This run uses the IHP SG13G2 PDK with a modified .lib file. The gates' delay, capacitance and power values were changed, so the results differ from those of the original IHP SG13G2. The other PDK files (.lef, .gds, wire RC) are unchanged.

<file path="config.mk">
export PLATFORM = ihp-sg13g2
export DESIGN_NAME = instr_fetch_flat
export DESIGN_NICKNAME = d
export VERILOG_FILES = /design/src/rtl/instr_fetch_if.sv /design/src/rtl/instr_fetch.sv /design/src/flat_wrapper.sv
export SDC_FILE = /design/constraint.sdc
export NUM_CORES = 1
export LEC_CHECK = 0
export BUFFER_PORTS_ARGS = -buffer_cell sg13g2_buf_2
export CAP_MARGIN = 5
export CORE_ASPECT_RATIO = 1.1
export CORE_MARGIN = 24
export CORE_UTILIZATION = 25
export CTS_BUF_LIST = sg13g2_buf_16
export CTS_CLUSTER_SIZE = 7
export DETAILED_ROUTE_END_ITERATION = 12
export LIB_FILES = /design/modified/sg13g2_stdcell_typ_1p20V_25C.lib
export PLACE_DENSITY = 0.5
export SYNTH_ARGS = -nofsm -noshare
export SYNTH_HDL_FRONTEND = slang
export SYNTH_SLANG_ARGS = --single-unit
</file>
<file path="constraint.sdc">
create_clock -name clk -period 4.18 [get_ports clk]
set_input_delay 0.627 -clock clk [delete_from_list [all_inputs] [get_ports clk]]
set_output_delay 0.627 -clock clk [all_outputs]
set_load 0.005 [all_outputs]
</file>
<file path="src/rtl/instr_fetch_if.sv">
`default_nettype none
`timescale 1ns/1ps
// ============================================================================
// Module      : instr_fetch_if
// Description : Instruction-memory request/response bundle.
//               master = fetch stage, slave = instruction memory.
//   req    master->slave  request valid
//   addr   master->slave  word-aligned request address
//   ready  slave->master  request accepted this cycle
//   rvalid slave->master  read data valid, one per accepted request
//   rdata  slave->master  instruction word
// Revision    : 1.0  initial release
// ============================================================================
interface instr_fetch_if;
  logic        req;
  logic [31:0] addr;
  logic        ready;
  logic        rvalid;
  logic [31:0] rdata;

  modport master (output req, output addr, input ready, input rvalid, input rdata);
  modport slave  (input req, input addr, output ready, output rvalid, output rdata);
endinterface
`default_nettype wire

</file>
<file path="src/rtl/instr_fetch.sv">
`default_nettype none
`timescale 1ns/1ps
// ============================================================================
// Module      : instr_fetch
// Description : Instruction fetch stage. Owns the PC, issues one request at a
//               time to instruction memory (req/ready + rvalid, any latency)
//               and presents {pc_out, instr_out, instr_valid} to IF/ID.
//               Handles downstream stall and branch/jump redirect (flush).
// Ports       : clk               posedge clock
//               reset             asynchronous active-high reset
//               i_stall           downstream cannot accept, hold output
//               i_redirect_valid  redirect taken this cycle
//               i_redirect_pc     redirect target (low 2 bits ignored)
//               imem              instruction memory bus (master side)
//               o_pc_out          PC of o_instr_out
//               o_instr_out       fetched instruction, 0 when flushed
//               o_instr_valid     output holds a live instruction
// Revision    : 1.0  initial release
// ============================================================================
module instr_fetch #(
  parameter logic [31:0] RESET_PC = 32'h0000_0000,
  parameter int unsigned PC_STEP  = 4
) (
  input  wire logic        clk,
  input  wire logic        reset,
  input  wire logic        i_stall,
  input  wire logic        i_redirect_valid,
  input  wire logic [31:0] i_redirect_pc,
  instr_fetch_if.master    imem,
  output      logic [31:0] o_pc_out,
  output      logic [31:0] o_instr_out,
  output      logic        o_instr_valid
);

  localparam logic [31:0] c_pc_inc = 32'(PC_STEP);

  typedef enum logic [1:0] {
    S_REQ  = 2'd0,  // issue request
    S_WAIT = 2'd1,  // request accepted, awaiting data
    S_HOLD = 2'd2,  // data delivered while stalled
    S_DROP = 2'd3   // in-flight response is stale, discard it
  } state_t;

  state_t      r_state;
  state_t      w_state_nxt;
  logic        w_capture;
  logic [31:0] r_pc;
  logic [31:0] r_pc_out;
  logic [31:0] r_instr_out;
  logic        r_instr_valid;

  // Request is suppressed combinationally while reset is held.
  assign imem.req      = (r_state == S_REQ) && !reset;
  assign imem.addr     = r_pc;
  assign o_pc_out      = r_pc_out;
  assign o_instr_out   = r_instr_out;
  assign o_instr_valid = r_instr_valid;

  always_ff @(posedge clk or posedge reset) begin
    if (reset) r_state <= S_REQ;
    else       r_state <= w_state_nxt;
  end

  always_comb begin
    w_state_nxt = r_state;
    w_capture   = 1'b0;
    if (i_redirect_valid) begin
      // Redirect wins; only an already-accepted request forces a drop.
      case (r_state)
        S_REQ:   w_state_nxt = imem.ready  ? S_DROP : S_REQ;
        S_WAIT:  w_state_nxt = imem.rvalid ? S_REQ  : S_DROP;
        S_HOLD:  w_state_nxt = S_REQ;
        S_DROP:  w_state_nxt = imem.rvalid ? S_REQ  : S_DROP;
        default: w_state_nxt = S_REQ;
      endcase
    end else begin
      case (r_state)
        S_REQ:  if (imem.ready) w_state_nxt = S_WAIT;
        S_WAIT: if (imem.rvalid) begin
                  w_capture   = 1'b1;
                  w_state_nxt = i_stall ? S_HOLD : S_REQ;
                end
        S_HOLD: if (!i_stall) w_state_nxt = S_REQ;
        S_DROP: if (imem.rvalid) w_state_nxt = S_REQ;
        default: w_state_nxt = S_REQ;
      endcase
    end
  end

  always_ff @(posedge clk or posedge reset) begin
    if (reset) begin
      r_pc          <= RESET_PC;
      r_pc_out      <= 32'h0;
      r_instr_out   <= 32'h0;
      r_instr_valid <= 1'b0;
    end else if (i_redirect_valid) begin
      // pc_out deliberately kept; only the instruction is flushed.
      r_pc          <= i_redirect_pc & ~32'h3;
      r_instr_out   <= 32'h0;
      r_instr_valid <= 1'b0;
    end else if (w_capture) begin
      r_pc_out      <= r_pc;
      r_instr_out   <= imem.rdata;
      r_instr_valid <= 1'b1;
      r_pc          <= r_pc + c_pc_inc;
    end else if (r_instr_valid && !i_stall) begin
      // Consumed by IF/ID and not refilled on this edge.
      r_instr_valid <= 1'b0;
    end
  end

endmodule
`default_nettype wire
</file>
<file path="src/flat_wrapper.sv">
// flat-port wrapper written by rule: the top's interface ports become plain ports
module instr_fetch_flat 
#(
  parameter logic [31:0] RESET_PC = 32'h0000_0000,
  parameter int unsigned PC_STEP  = 4
)
  (clk, reset, i_stall, i_redirect_valid, i_redirect_pc, o_pc_out, o_instr_out, o_instr_valid, imem_req, imem_addr, imem_ready, imem_rvalid, imem_rdata);
  instr_fetch_if imem_i ();
  input  wire logic clk;
  input  wire logic reset;
  input  wire logic i_stall;
  input  wire logic i_redirect_valid;
  input  wire logic [31:0] i_redirect_pc;
  output      logic [31:0] o_pc_out;
  output      logic [31:0] o_instr_out;
  output      logic o_instr_valid;
  output wire logic [$bits(imem_i.req)-1:0] imem_req;
  output wire logic [$bits(imem_i.addr)-1:0] imem_addr;
  input wire logic [$bits(imem_i.ready)-1:0] imem_ready;
  input wire logic [$bits(imem_i.rvalid)-1:0] imem_rvalid;
  input wire logic [$bits(imem_i.rdata)-1:0] imem_rdata;
  assign imem_req = imem_i.req;
  assign imem_addr = imem_i.addr;
  assign imem_i.ready = imem_ready;
  assign imem_i.rvalid = imem_rvalid;
  assign imem_i.rdata = imem_rdata;
  instr_fetch #(.RESET_PC(RESET_PC), .PC_STEP(PC_STEP)) u_core (.clk(clk), .reset(reset), .i_stall(i_stall), .i_redirect_valid(i_redirect_valid), .i_redirect_pc(i_redirect_pc), .imem(imem_i), .o_pc_out(o_pc_out), .o_instr_out(o_instr_out), .o_instr_valid(o_instr_valid));
endmodule
</file>
<file path="ihp-sg13g2_excerpts/config.mk">
# Some lines of ihp-sg13g2/config.mk
# The design's config.mk overrides what is set with ?=.
export DONT_USE_CELLS += \
sg13g2_lgcp_1 \
sg13g2_sighold \
sg13g2_slgcp_1 \
sg13g2_dfrbp_2
export IO_PLACER_V ?= Metal2
export IO_PLACER_H ?= Metal3
export CORE_MARGIN ?= 17.5
export PLACE_DENSITY ?= 0.65
export MIN_ROUTING_LAYER    ?= Metal2
export MAX_ROUTING_LAYER    ?= Metal5
</file>
<file path="ihp-sg13g2_excerpts/tech.lef">
# Some lines of ihp-sg13g2/lef/sg13g2_tech.lef
LAYER Metal1
  TYPE ROUTING ;
  DIRECTION HORIZONTAL ;
  PITCH 0.42 ;
  WIDTH 0.16 ;
END Metal1
LAYER Metal2
  TYPE ROUTING ;
  DIRECTION VERTICAL ;
  PITCH 0.48 ;
  WIDTH 0.20 ;
END Metal2
LAYER Metal3
  TYPE ROUTING ;
  DIRECTION HORIZONTAL ;
  PITCH 0.42 ;
  WIDTH 0.20 ;
END Metal3
LAYER Metal4
  TYPE ROUTING ;
  DIRECTION VERTICAL ;
  PITCH 0.48 ;
  WIDTH 0.20 ;
END Metal4
LAYER Metal5
  TYPE ROUTING ;
  DIRECTION HORIZONTAL ;
  PITCH 0.42 ;
  WIDTH 0.20 ;
END Metal5
# Some lines of ihp-sg13g2/lef/sg13g2_stdcell.lef
SITE CoreSite
  CLASS CORE ;
  SIZE 0.48 BY 3.78 ;
END CoreSite
</file>
<file path="ihp-sg13g2_excerpts/setRC.tcl">
# Some lines of ihp-sg13g2/setRC.tcl
# kohm/um and pF/um, for estimates until the routed wires are extracted.
set_layer_rc -layer Metal2 -resistance 2.53519E-03 -capacitance 1.69121E-04
set_layer_rc -layer Metal3 -resistance 1.54329E-03 -capacitance 1.82832E-04
set_layer_rc -layer Metal4 -resistance 6.31424E-04 -capacitance 1.66454E-04
set_layer_rc -layer Metal5 -resistance 6.84051E-04 -capacitance 8.57431E-05
set_wire_rc -signal -resistance 2.07259E-03 -capacitance 1.73072E-04
set_wire_rc -clock -resistance 2.48603E-03 -capacitance 1.44812E-04
</file>
<file path="ihp-sg13g2_excerpts/modified/cells.lib">
/* Modified .lib (not the original IHP SG13G2 values) */
/* An excerpt, not the whole library; the values are the modified ones that the flow read. It holds,
   for a selection of cell families, the type with the most total area after synthesis. Some cells
   of the worst setup path after layout are included. Some of that path's arcs have their delay
   table, with only the index points near the path's slews and loads. Where several tables fit an
   arc's edges, the slowest sets its delay; tables that set no delay on this path are left out. The
   other tables are samples, cut to their first index points. Other cells, attributes and tables are
   omitted. */
/* /design/modified/sg13g2_stdcell_typ_1p20V_25C.lib (modified) */
library (sg13g2_stdcell_typ_1p20V_25C) {
  delay_model : table_lookup;
  capacitive_load_unit (1,pf);
  leakage_power_unit : "1pW";
  time_unit : "1ns";
  voltage_unit : "1V";
  nom_voltage : 1.2;
  power_lut_template (POWER_7x7ds1) {
    variable_1 : input_transition_time;
    variable_2 : total_output_net_capacitance;
  }
  lu_table_template (TIMING_DELAY_7x7ds1) {
    variable_1 : input_net_transition;
    variable_2 : total_output_net_capacitance;
  }
  power_lut_template (passive_POWER_7x1ds1) {
    variable_1 : input_transition_time;
  }
  cell (sg13g2_a21oi_1) {
    area : 9.072;
    cell_leakage_power : 133.938;
    pin (Y) {
      direction : "output";
      function : "!((A1*A2)+B1)";
      timing () {
        related_pin : "A1";
        timing_sense : negative_unate;
        timing_type : combinational;
        cell_rise (TIMING_DELAY_7x7ds1) {
          index_1 ("0.0186, 0.0966, 0.174");
          index_2 ("0.001, 0.0234, 0.039");
          values ( \
            "0.0623906, 0.237675, 0.357419", \
            "0.0966216, 0.280845, 0.401153", \
            "0.11536, 0.317141, 0.43898" \
          );
        }
      }
    }
    pin (A1) {
      direction : "input";
      capacitance : 0.00220016;
      rise_capacitance : 0.00217972;
      fall_capacitance : 0.0022206;
    }
    pin (A2) {
      direction : "input";
      capacitance : 0.00222613;
      rise_capacitance : 0.00225995;
      fall_capacitance : 0.00219231;
    }
    pin (B1) {
      direction : "input";
      capacitance : 0.00210115;
      rise_capacitance : 0.00215262;
      fall_capacitance : 0.00204969;
    }
  }
  cell (sg13g2_and2_1) {
    area : 9.072;
    cell_leakage_power : 85.3182;
    pin (X) {
      direction : "output";
      function : "(A*B)";
    }
    pin (A) {
      direction : "input";
      capacitance : 0.00231373;
      rise_capacitance : 0.00231538;
      fall_capacitance : 0.00231207;
    }
    pin (B) {
      direction : "input";
      capacitance : 0.00230787;
      rise_capacitance : 0.00235644;
      fall_capacitance : 0.00225929;
    }
  }
  cell (sg13g2_and4_1) {
    area : 14.5152;
    pin (X) {
      direction : "output";
      function : "(A*B*C*D)";
      timing () {
        related_pin : "A";
        timing_sense : positive_unate;
        timing_type : combinational;
        cell_rise (TIMING_DELAY_7x7ds1) {
          index_1 ("0.3294, 0.6408");
          index_2 ("0.001, 0.0234");
          values ( \
            "0.297992, 0.423394", \
            "0.374934, 0.509569" \
          );
        }
      }
    }
    pin (A) {
      direction : "input";
      capacitance : 0.00215649;
      rise_capacitance : 0.00214432;
      fall_capacitance : 0.00216866;
    }
    pin (B) {
      direction : "input";
      capacitance : 0.00227117;
      rise_capacitance : 0.00230254;
      fall_capacitance : 0.00223979;
    }
    pin (C) {
      direction : "input";
      capacitance : 0.00226698;
      rise_capacitance : 0.00230682;
      fall_capacitance : 0.00222714;
    }
    pin (D) {
      direction : "input";
      capacitance : 0.00227423;
      rise_capacitance : 0.00232266;
      fall_capacitance : 0.00222579;
    }
  }
  cell (sg13g2_buf_1) {
    area : 7.2576;
    cell_leakage_power : 75.0156;
    pin (X) {
      direction : "output";
      function : "A";
    }
    pin (A) {
      direction : "input";
      capacitance : 0.00178808;
      rise_capacitance : 0.00181126;
      fall_capacitance : 0.0017649;
    }
  }
  cell (sg13g2_buf_2) {
    area : 9.072;
    pin (X) {
      direction : "output";
      function : "A";
      timing () {
        related_pin : "A";
        timing_sense : positive_unate;
        timing_type : combinational;
        cell_rise (TIMING_DELAY_7x7ds1) {
          index_1 ("0.0186, 0.0966, 0.174");
          index_2 ("0.001, 0.0468");
          values ( \
            "0.0482187, 0.108534", \
            "0.0804172, 0.141662", \
            "0.10125, 0.163769" \
          );
        }
      }
    }
    pin (A) {
      direction : "input";
      capacitance : 0.00206922;
      rise_capacitance : 0.00210377;
      fall_capacitance : 0.00203466;
    }
  }
  cell (sg13g2_dfrbpq_1) {
    area : 48.9888;
    cell_leakage_power : 301.204;
    pin (Q) {
      direction : "output";
      function : "IQ";
      timing () {
        related_pin : "CLK";
        timing_sense : non_unate;
        timing_type : rising_edge;
        cell_rise (TIMING_DELAY_7x7ds1) {
          index_1 ("0.0186, 0.0966");
          index_2 ("0.001, 0.0234, 0.039");
          values ( \
            "0.24072, 0.341196, 0.407903", \
            "0.29858, 0.399941, 0.466826" \
          );
        }
      }
    }
    pin (CLK) {
      direction : "input";
      capacitance : 0.00254811;
      rise_capacitance : 0.0027318;
      fall_capacitance : 0.00233379;
      internal_power () {
        rise_power (passive_POWER_7x1ds1) {
          index_1 ("0.0186, 0.0966");
          values ( \
            "0.0131457, 0.012686" \
          );
        }
      }
    }
    pin (D) {
      direction : "input";
      capacitance : 0.00130605;
      rise_capacitance : 0.00129677;
      fall_capacitance : 0.00131534;
    }
    pin (RESET_B) {
      direction : "input";
      capacitance : 0.00467973;
      rise_capacitance : 0.00468886;
      fall_capacitance : 0.00467211;
    }
    ff (IQ,IQN) {
      clear : "RESET_B'";
      clocked_on : "CLK";
      next_state : "D";
    }
  }
  cell (sg13g2_inv_1) {
    area : 5.4432;
    cell_leakage_power : 71.1936;
    pin (Y) {
      direction : "output";
      function : "!(A)";
      timing () {
        related_pin : "A";
        timing_sense : negative_unate;
        timing_type : combinational;
        cell_rise (TIMING_DELAY_7x7ds1) {
          index_1 ("0.0186, 0.0966, 0.174");
          index_2 ("0.001, 0.0234, 0.039");
          values ( \
            "0.0285849, 0.118007, 0.17811", \
            "0.0553684, 0.177057, 0.239555", \
            "0.0687484, 0.223832, 0.293619" \
          );
        }
      }
    }
    pin (A) {
      direction : "input";
      capacitance : 0.00189252;
      rise_capacitance : 0.00192667;
      fall_capacitance : 0.00185837;
    }
  }
  cell (sg13g2_mux2_1) {
    area : 18.144;
    cell_leakage_power : 199.535;
    pin (X) {
      direction : "output";
      function : "(!S*A0)+(S*A1)";
      timing () {
        related_pin : "S";
        timing_sense : negative_unate;
        timing_type : combinational;
        when : "(A0 * !A1)";
        cell_fall (TIMING_DELAY_7x7ds1) {
          index_1 ("0.0966, 0.174, 0.3294");
          index_2 ("0.001, 0.0234");
          values ( \
            "0.242509, 0.335576", \
            "0.272505, 0.365406", \
            "0.315533, 0.408566" \
          );
        }
      }
      internal_power () {
        related_pin : "S";
        rise_power (POWER_7x7ds1) {
          index_1 ("0.0186, 0.0966, 0.174");
          index_2 ("0.001, 0.0234, 0.039");
          values ( \
            "0.00880447, 0.00917365, 0.00920032", \
            "0.00871587, 0.00906633, 0.00912298", \
            "0.0086856, 0.00896739, 0.00902714" \
          );
        }
      }
    }
    pin (A0) {
      direction : "input";
      capacitance : 0.00280836;
      rise_capacitance : 0.00285124;
      fall_capacitance : 0.00276546;
    }
    pin (A1) {
      direction : "input";
      capacitance : 0.00291346;
      rise_capacitance : 0.00295617;
      fall_capacitance : 0.00287074;
    }
    pin (S) {
      direction : "input";
      capacitance : 0.00510081;
      rise_capacitance : 0.00514756;
      fall_capacitance : 0.00505407;
    }
  }
  cell (sg13g2_nand2_1) {
    area : 7.2576;
    cell_leakage_power : 57.6844;
    pin (Y) {
      direction : "output";
      function : "!(A*B)";
      timing () {
        related_pin : "A";
        timing_sense : negative_unate;
        timing_type : combinational;
        cell_rise (TIMING_DELAY_7x7ds1) {
          index_1 ("0.0186, 0.0966");
          index_2 ("0.001, 0.0234");
          values ( \
            "0.0229452, 0.0877289", \
            "0.0441427, 0.130808" \
          );
        }
      }
      internal_power () {
        related_pin : "B";
        rise_power (POWER_7x7ds1) {
          index_1 ("0.0186, 0.0966, 0.174");
          index_2 ("0.001, 0.0234");
          values ( \
            "0.00151534, 0.00162995", \
            "0.00139683, 0.0015242", \
            "0.00148721, 0.0014763" \
          );
        }
      }
    }
    pin (A) {
      direction : "input";
      capacitance : 0.00204901;
      rise_capacitance : 0.00207862;
      fall_capacitance : 0.0020194;
    }
    pin (B) {
      direction : "input";
      capacitance : 0.00211447;
      rise_capacitance : 0.00219818;
      fall_capacitance : 0.00203074;
    }
  }
  cell (sg13g2_nor2b_1) {
    area : 9.072;
    cell_leakage_power : 162.823;
    pin (Y) {
      direction : "output";
      function : "!(A+!B_N)";
    }
    pin (A) {
      direction : "input";
      capacitance : 0.00286501;
      rise_capacitance : 0.00293743;
      fall_capacitance : 0.00279259;
    }
    pin (B_N) {
      direction : "input";
      capacitance : 0.00222061;
      rise_capacitance : 0.00225021;
      fall_capacitance : 0.00219103;
    }
  }
  cell (sg13g2_nor4_2) {
    area : 21.7728;
    pin (Y) {
      direction : "output";
      function : "!(A+B+C+D)";
      timing () {
        related_pin : "D";
        timing_sense : negative_unate;
        timing_type : combinational;
        cell_rise (TIMING_DELAY_7x7ds1) {
          index_1 ("0.0966, 0.174, 0.3294");
          index_2 ("0.001, 0.0468");
          values ( \
            "0.114229, 0.482501", \
            "0.137821, 0.518544", \
            "0.17082, 0.594515" \
          );
        }
      }
    }
    pin (A) {
      direction : "input";
      capacitance : 0.0056437;
      rise_capacitance : 0.0055785;
      fall_capacitance : 0.00570889;
    }
    pin (B) {
      direction : "input";
      capacitance : 0.00560282;
      rise_capacitance : 0.00558581;
      fall_capacitance : 0.00561981;
    }
    pin (C) {
      direction : "input";
      capacitance : 0.00555862;
      rise_capacitance : 0.00558615;
      fall_capacitance : 0.00553109;
    }
    pin (D) {
      direction : "input";
      capacitance : 0.00542329;
      rise_capacitance : 0.00560431;
      fall_capacitance : 0.00524227;
    }
  }
  cell (sg13g2_o21ai_1) {
    area : 9.072;
    cell_leakage_power : 136.771;
    pin (Y) {
      direction : "output";
      function : "!((A1+A2)*B1)";
      timing () {
        related_pin : "A1";
        timing_sense : negative_unate;
        timing_type : combinational;
        cell_rise (TIMING_DELAY_7x7ds1) {
          index_1 ("0.0186, 0.0966");
          index_2 ("0.001, 0.0234, 0.039");
          values ( \
            "0.0688467, 0.230336, 0.340914", \
            "0.0982087, 0.263713, 0.374582" \
          );
        }
      }
    }
    pin (A1) {
      direction : "input";
      capacitance : 0.00337155;
      rise_capacitance : 0.00346418;
      fall_capacitance : 0.00327892;
    }
    pin (A2) {
      direction : "input";
      capacitance : 0.0033406;
      rise_capacitance : 0.00352754;
      fall_capacitance : 0.00315366;
    }
    pin (B1) {
      direction : "input";
      capacitance : 0.00320963;
      rise_capacitance : 0.00329962;
      fall_capacitance : 0.00311964;
    }
  }
  cell (sg13g2_or4_1) {
    area : 14.5152;
    cell_leakage_power : 94.3228;
    pin (X) {
      direction : "output";
      function : "(A+B+C+D)";
      timing () {
        related_pin : "A";
        timing_sense : positive_unate;
        timing_type : combinational;
        cell_rise (TIMING_DELAY_7x7ds1) {
          index_1 ("0.0186, 0.0966");
          index_2 ("0.001, 0.0234");
          values ( \
            "0.062146, 0.126216", \
            "0.10178, 0.165709" \
          );
        }
      }
    }
    pin (A) {
      direction : "input";
      capacitance : 0.00235494;
      rise_capacitance : 0.00236693;
      fall_capacitance : 0.00234296;
    }
    pin (B) {
      direction : "input";
      capacitance : 0.00227241;
      rise_capacitance : 0.00230435;
      fall_capacitance : 0.00224047;
    }
    pin (C) {
      direction : "input";
      capacitance : 0.00224259;
      rise_capacitance : 0.00228899;
      fall_capacitance : 0.00219621;
    }
    pin (D) {
      direction : "input";
      capacitance : 0.00216788;
      rise_capacitance : 0.00226278;
      fall_capacitance : 0.00207299;
    }
  }
  cell (sg13g2_tielo) {
    area : 7.2576;
    cell_leakage_power : 47.4354;
    pin (L_LO) {
      direction : "output";
      function : "0";
    }
  }
  cell (sg13g2_xor2_1) {
    area : 14.5152;
    cell_leakage_power : 153.398;
    pin (X) {
      direction : "output";
      function : "(A^B)";
      timing () {
        related_pin : "A";
        timing_sense : non_unate;
        timing_type : combinational;
        cell_rise (TIMING_DELAY_7x7ds1) {
          index_1 ("0.0186, 0.0966");
          index_2 ("0.001, 0.0234, 0.039");
          values ( \
            "0.0822167, 0.266934, 0.393446", \
            "0.122275, 0.313274, 0.440198" \
          );
        }
      }
    }
    pin (A) {
      direction : "input";
      capacitance : 0.00574527;
      rise_capacitance : 0.00581365;
      fall_capacitance : 0.00567688;
    }
    pin (B) {
      direction : "input";
      capacitance : 0.00513561;
      rise_capacitance : 0.00521677;
      fall_capacitance : 0.00505445;
    }
  }
}
</file>
# results with the modified .lib
# The excerpt's cells in the synthesized netlist
# synth_cells_by_type
cell_type,n,total_area_um2
dfrbpq_1,95,4653.9
nand2_1,103,747.5
mux2_1,33,598.8
a21oi_1,34,308.4
xor2_1,20,290.3
o21ai_1,31,281.2
buf_1,29,210.5
and2_1,8,72.6
and4_1,4,58.1
nor2b_1,5,45.4
or4_1,3,43.5
inv_1,5,27.2
nor4_2,1,21.8
tielo,1,7.3
other types (10),43,435.4
all cells,415,7801.9

# Worst setup path after layout, arc by arc
# With extracted wires. A load is pins plus wire; the timer also models wire resistance, so a delay can differ from the table's value at that load.
# layout_path_start
kind,input port to flip-flop
port_arrival_ns,0.6270
# layout_path_arcs
cell_type,arc,edge_in_out,wire_delay_in_ns,in_slew_ns,load_cap_pF,arc_delay_ns
buf_2,A -> X,rise -> rise,0.0001,0.0002,0.0190,0.0642
nand3b_1,B -> Y,rise -> fall,0.0002,0.0413,0.0324,0.2580
nor4_2,D -> Y,fall -> rise,0.0010,0.2905,0.0314,0.4362
and4_1,A -> X,rise -> rise,0.0008,0.4401,0.0164,0.4134
mux2_1,S -> X,rise -> fall,0.0003,0.1394,0.0026,0.2657
nand2_1,A -> Y,fall -> rise,0.0000,0.0497,0.0022,0.0352
# layout_capture
arrival_ns,2.1021
t_required_ns,4.1626
path_slack_ns,2.0606

# results with the modified .lib
==> flow_summary_export.csv <==
group,metric,value,unit
status,outcome,"finished with violations",
status,violations,"fanout limit",
placed_design,portBuffers,161,
logic_synthesis,yosys-top-cells-area,"dfrbpq_1, nand2_1, mux2_1",
floorplan,fp.dieH,233,µm
route,post_drt_wl_per_cell,31.8,µm
route,dr.pass1.iters,4,
sta,worstMarginPinSlew,0.440,ns
route,routed-via-count,3535,
hold_path,worstHoldPathCells,2,
clock_network,ctsHoldBuffers,0,
sta,finalCriticalPeriod,2.12,ns
finish,synthToLayoutAreaGrowth,31.1,%
sta,clock_skew,0.0175,ns
route,drt_iter0_drc,137,
global_routing,grt_remaining_overflow,0,
logic_synthesis,synth_comb_area_leader,"simple AND/OR/NAND/NOR gates",
logic_synthesis,synth_top_cell_area_share,0.597,
global_routing,grtUsageTotal,0.0527,
job,drv_cap,0,
floorplan,dieArea,50500,µm²
finish,multi_input_area,2900,µm²
critical_path,critical_path_required,4.16,ns
sta,setup_viol,0,
clock_network,cts_root_buf,"buf_16",
logic_synthesis,syn_inst,415,
floorplan,die_w,216,µm
floorplan,core,30500,µm²
placed_design,globalplace.congestion,0.570,
floorplan,io_pins,168,
sta,whs,0.421,ns
route,ant_nets,0,
logic_synthesis,synth-xor-area-share,0.0465,
hold_path,hp-class,"flop to flop",
logic_synthesis,seq_area_frac_synth,0.597,
sta,slew-limit-headroom,0.824,
clock_network,clk_latency,0.18,ns
logic_synthesis,yosysTopAreaCell,"dfrbpq_1",
route,routed_wl,19700,µm
critical_path,ff2ff_path_depth,5,
global_routing,grt_pass1_vias,3838,
floorplan,nWellTaps,0,
logic_synthesis,synth_cell_types,24,
clock_network,cts_setup_buffers,0,
critical_path,start_kind,"input port",
sta,tns,0,ns
placed_design,dp_hpwl,16200,µm
clock_network,clk_pin_slew_worst_paths,0.02,ns
logic_synthesis,ys.flop_type,"dfrbpq_1",
global_routing,grt_pass1_wl,29200,µm
clock_network,h-tree-depth,4,
sta,fin_crit_sh,0.507,
finish,regArea,4650,µm²
power_and_ir_drop,peakVddDrop,2280,µV
route,via_per_inst,5.70,
logic_synthesis,synth_mux_area_frac,0.0767,
clock_network,clockBufferDepth,2,
logic_synthesis,synthSimpleGateAreaFrac,0.172,
clock_network,numCtsBuffers,17,
critical_path,cp.arrival,2.10,ns
sta,rsz0062_at_grt,"no",
global_routing,grt_max_degree,17,
sta,maxSlewViolCount,0,
sta,final-hold-violation-count,0,
sta,clock.fmax,472,MHz
logic_synthesis,ys_warn_count,1,
logic_synthesis,synth_area_per_cell,18.8,µm²
finish,n_fill_cell,1989,
clock_network,cts.sinks,95,
route,drc,0,
floorplan,num_rows,48,
finish,diodes,0,
sta,drv_fanout,1,
finish,num-nets-final,691,
logic_synthesis,ys_ff_latch,95,
critical_path,critPathKind,"input port to flop",
finish,drive_gt1_frac,0.289,
power_and_ir_drop,pwr_density_cell,294,nW/µm²
logic_synthesis,synth_area,7800,µm²
critical_path,end_kind,"flop",
clock_network,cts_resized,0,
critical_path,crit_path_max_fanout,7,
power_and_ir_drop,power.static_leakage,1.07,µW
floorplan,initial_core_util,0.256,
clock_network,cts_tree,"built",
logic_synthesis,synth_compound_area_frac,0.0770,
global_routing,antenna_found_initial,0,
critical path, cell delays in order:
cell and delay, ns:
buf_2 0.06, nand3b_1 0.26, nor4_2 0.44, and4_1 0.41, mux2_1 0.27, nand2_1 0.04
final cells by class:
type,count,area share
clock inverter,1,0.000532
timing repair buffer,213,0.180
inverter,5,0.00266
tie,4,0.00284
multi-input combinational,285,0.284
sequential,95,0.455
clock buffer,17,0.0754
routing by layer:
layer / GRT usage / vias up / wire length (µm)
Metal5: 0 / - / 0
Metal4: 0 / 0 / 80
Metal3: 0.0860 / 20 / 9020
Metal2: 0.129 / 1641 / 10600
Metal1: - / 1874 / -
layout by cell type, fill, tap and decap left out:
master,instances
a21oi_1,34
buf_2,161
nor4_2,1
buf_1,52
or3_1,1
buf_16,17
xnor2_1,5
inv_1,6
nand2b_1,3
and3_1,2
nand3_1,18
tielo,4
nand2_1,103
dfrbpq_1,95
and2_1,8
nand3b_1,1
o21ai_1,31
xor2_1,20
nor3_1,3
nor2b_1,5
or4_1,3
nor2_1,4
a22oi_1,1
mux2_1,33
nand4_1,5
and4_1,4
power by group:
part	switching, µW	internal, µW
combinational	181	215
sequential	83.2	1800
clock	249	476
total	514	2500
sequential cells by signal, summed over array words and instances, names as in the netlist:
register              count
u_core.o_instr_valid      1
u_core.r_state            2
u_core.o_pc_out          30
u_core.imem.addr         30
u_core.o_instr_out       32
cell usage after synthesis (2+ instances only):
| cell | number |
|---|---|
| a21oi_1 | 34 |
| and2_1 | 8 |
| and3_1 | 2 |
| and4_1 | 4 |
| buf_1 | 29 |
| dfrbpq_1 | 95 |
| inv_1 | 5 |
| mux2_1 | 33 |
| nand2_1 | 103 |
| nand2b_1 | 3 |
| nand3_1 | 18 |
| nand4_1 | 5 |
| nor2_1 | 4 |
| nor2b_1 | 5 |
| nor3_1 | 3 |
| o21ai_1 | 31 |
| or4_1 | 3 |
| xnor2_1 | 5 |
| xor2_1 | 20 |
final timing paths:
check | from | to | slack (ns)
worst max register to register | u_core.r_state[0]$_DFFE_PP0P_ | u_core.imem.addr[27]$_DFFE_PP0P_ | 2.18
max in group asynchronous | reset | u_core.o_pc_out[15]$_DFFE_PP0P_ | 2.44
min in group asynchronous | reset | u_core.r_state[0]$_DFFE_PP0P_ | 0.90
worst max-delay path | imem_rvalid | u_core.imem.addr[27]$_DFFE_PP0P_ | 2.06
worst min-delay path | u_core.o_instr_out[14]$_DFFE_PP0P_ | u_core.o_instr_out[14]$_DFFE_PP0P_ | 0.42
worst min register to register | u_core.o_instr_out[14]$_DFFE_PP0P_ | u_core.o_instr_out[14]$_DFFE_PP0P_ | 0.42
kinds of logic after synthesis:
group / Yosys count
multiplexers: 33
flip-flops: 95
other: 1
AO/OA/AOI/OAI: 66
buffers and inverters: 34
XOR/XNOR: 25
AND/OR/NAND/NOR: 161
per-stage QoR:
step / utilization / setup WS, ns / total power [µW] / cell area, µm² / cells
finish: 0.336 / 2.06 / 3010 / 10200 / 620
floorplan: - / 0.954 / 2080 / 7820 / 418
global route: 0.336 / 1.80 / 3130 / 10200 / 620
global placement: 0.310 / 1.74 / 2300 / 9450 / 602
CTS: 0.336 / 1.95 / 3050 / 10200 / 620
detailed placement: 0.310 / 1.77 / 2310 / 9450 / 602
No activity file was read; power rests on OpenSTA's default activity.
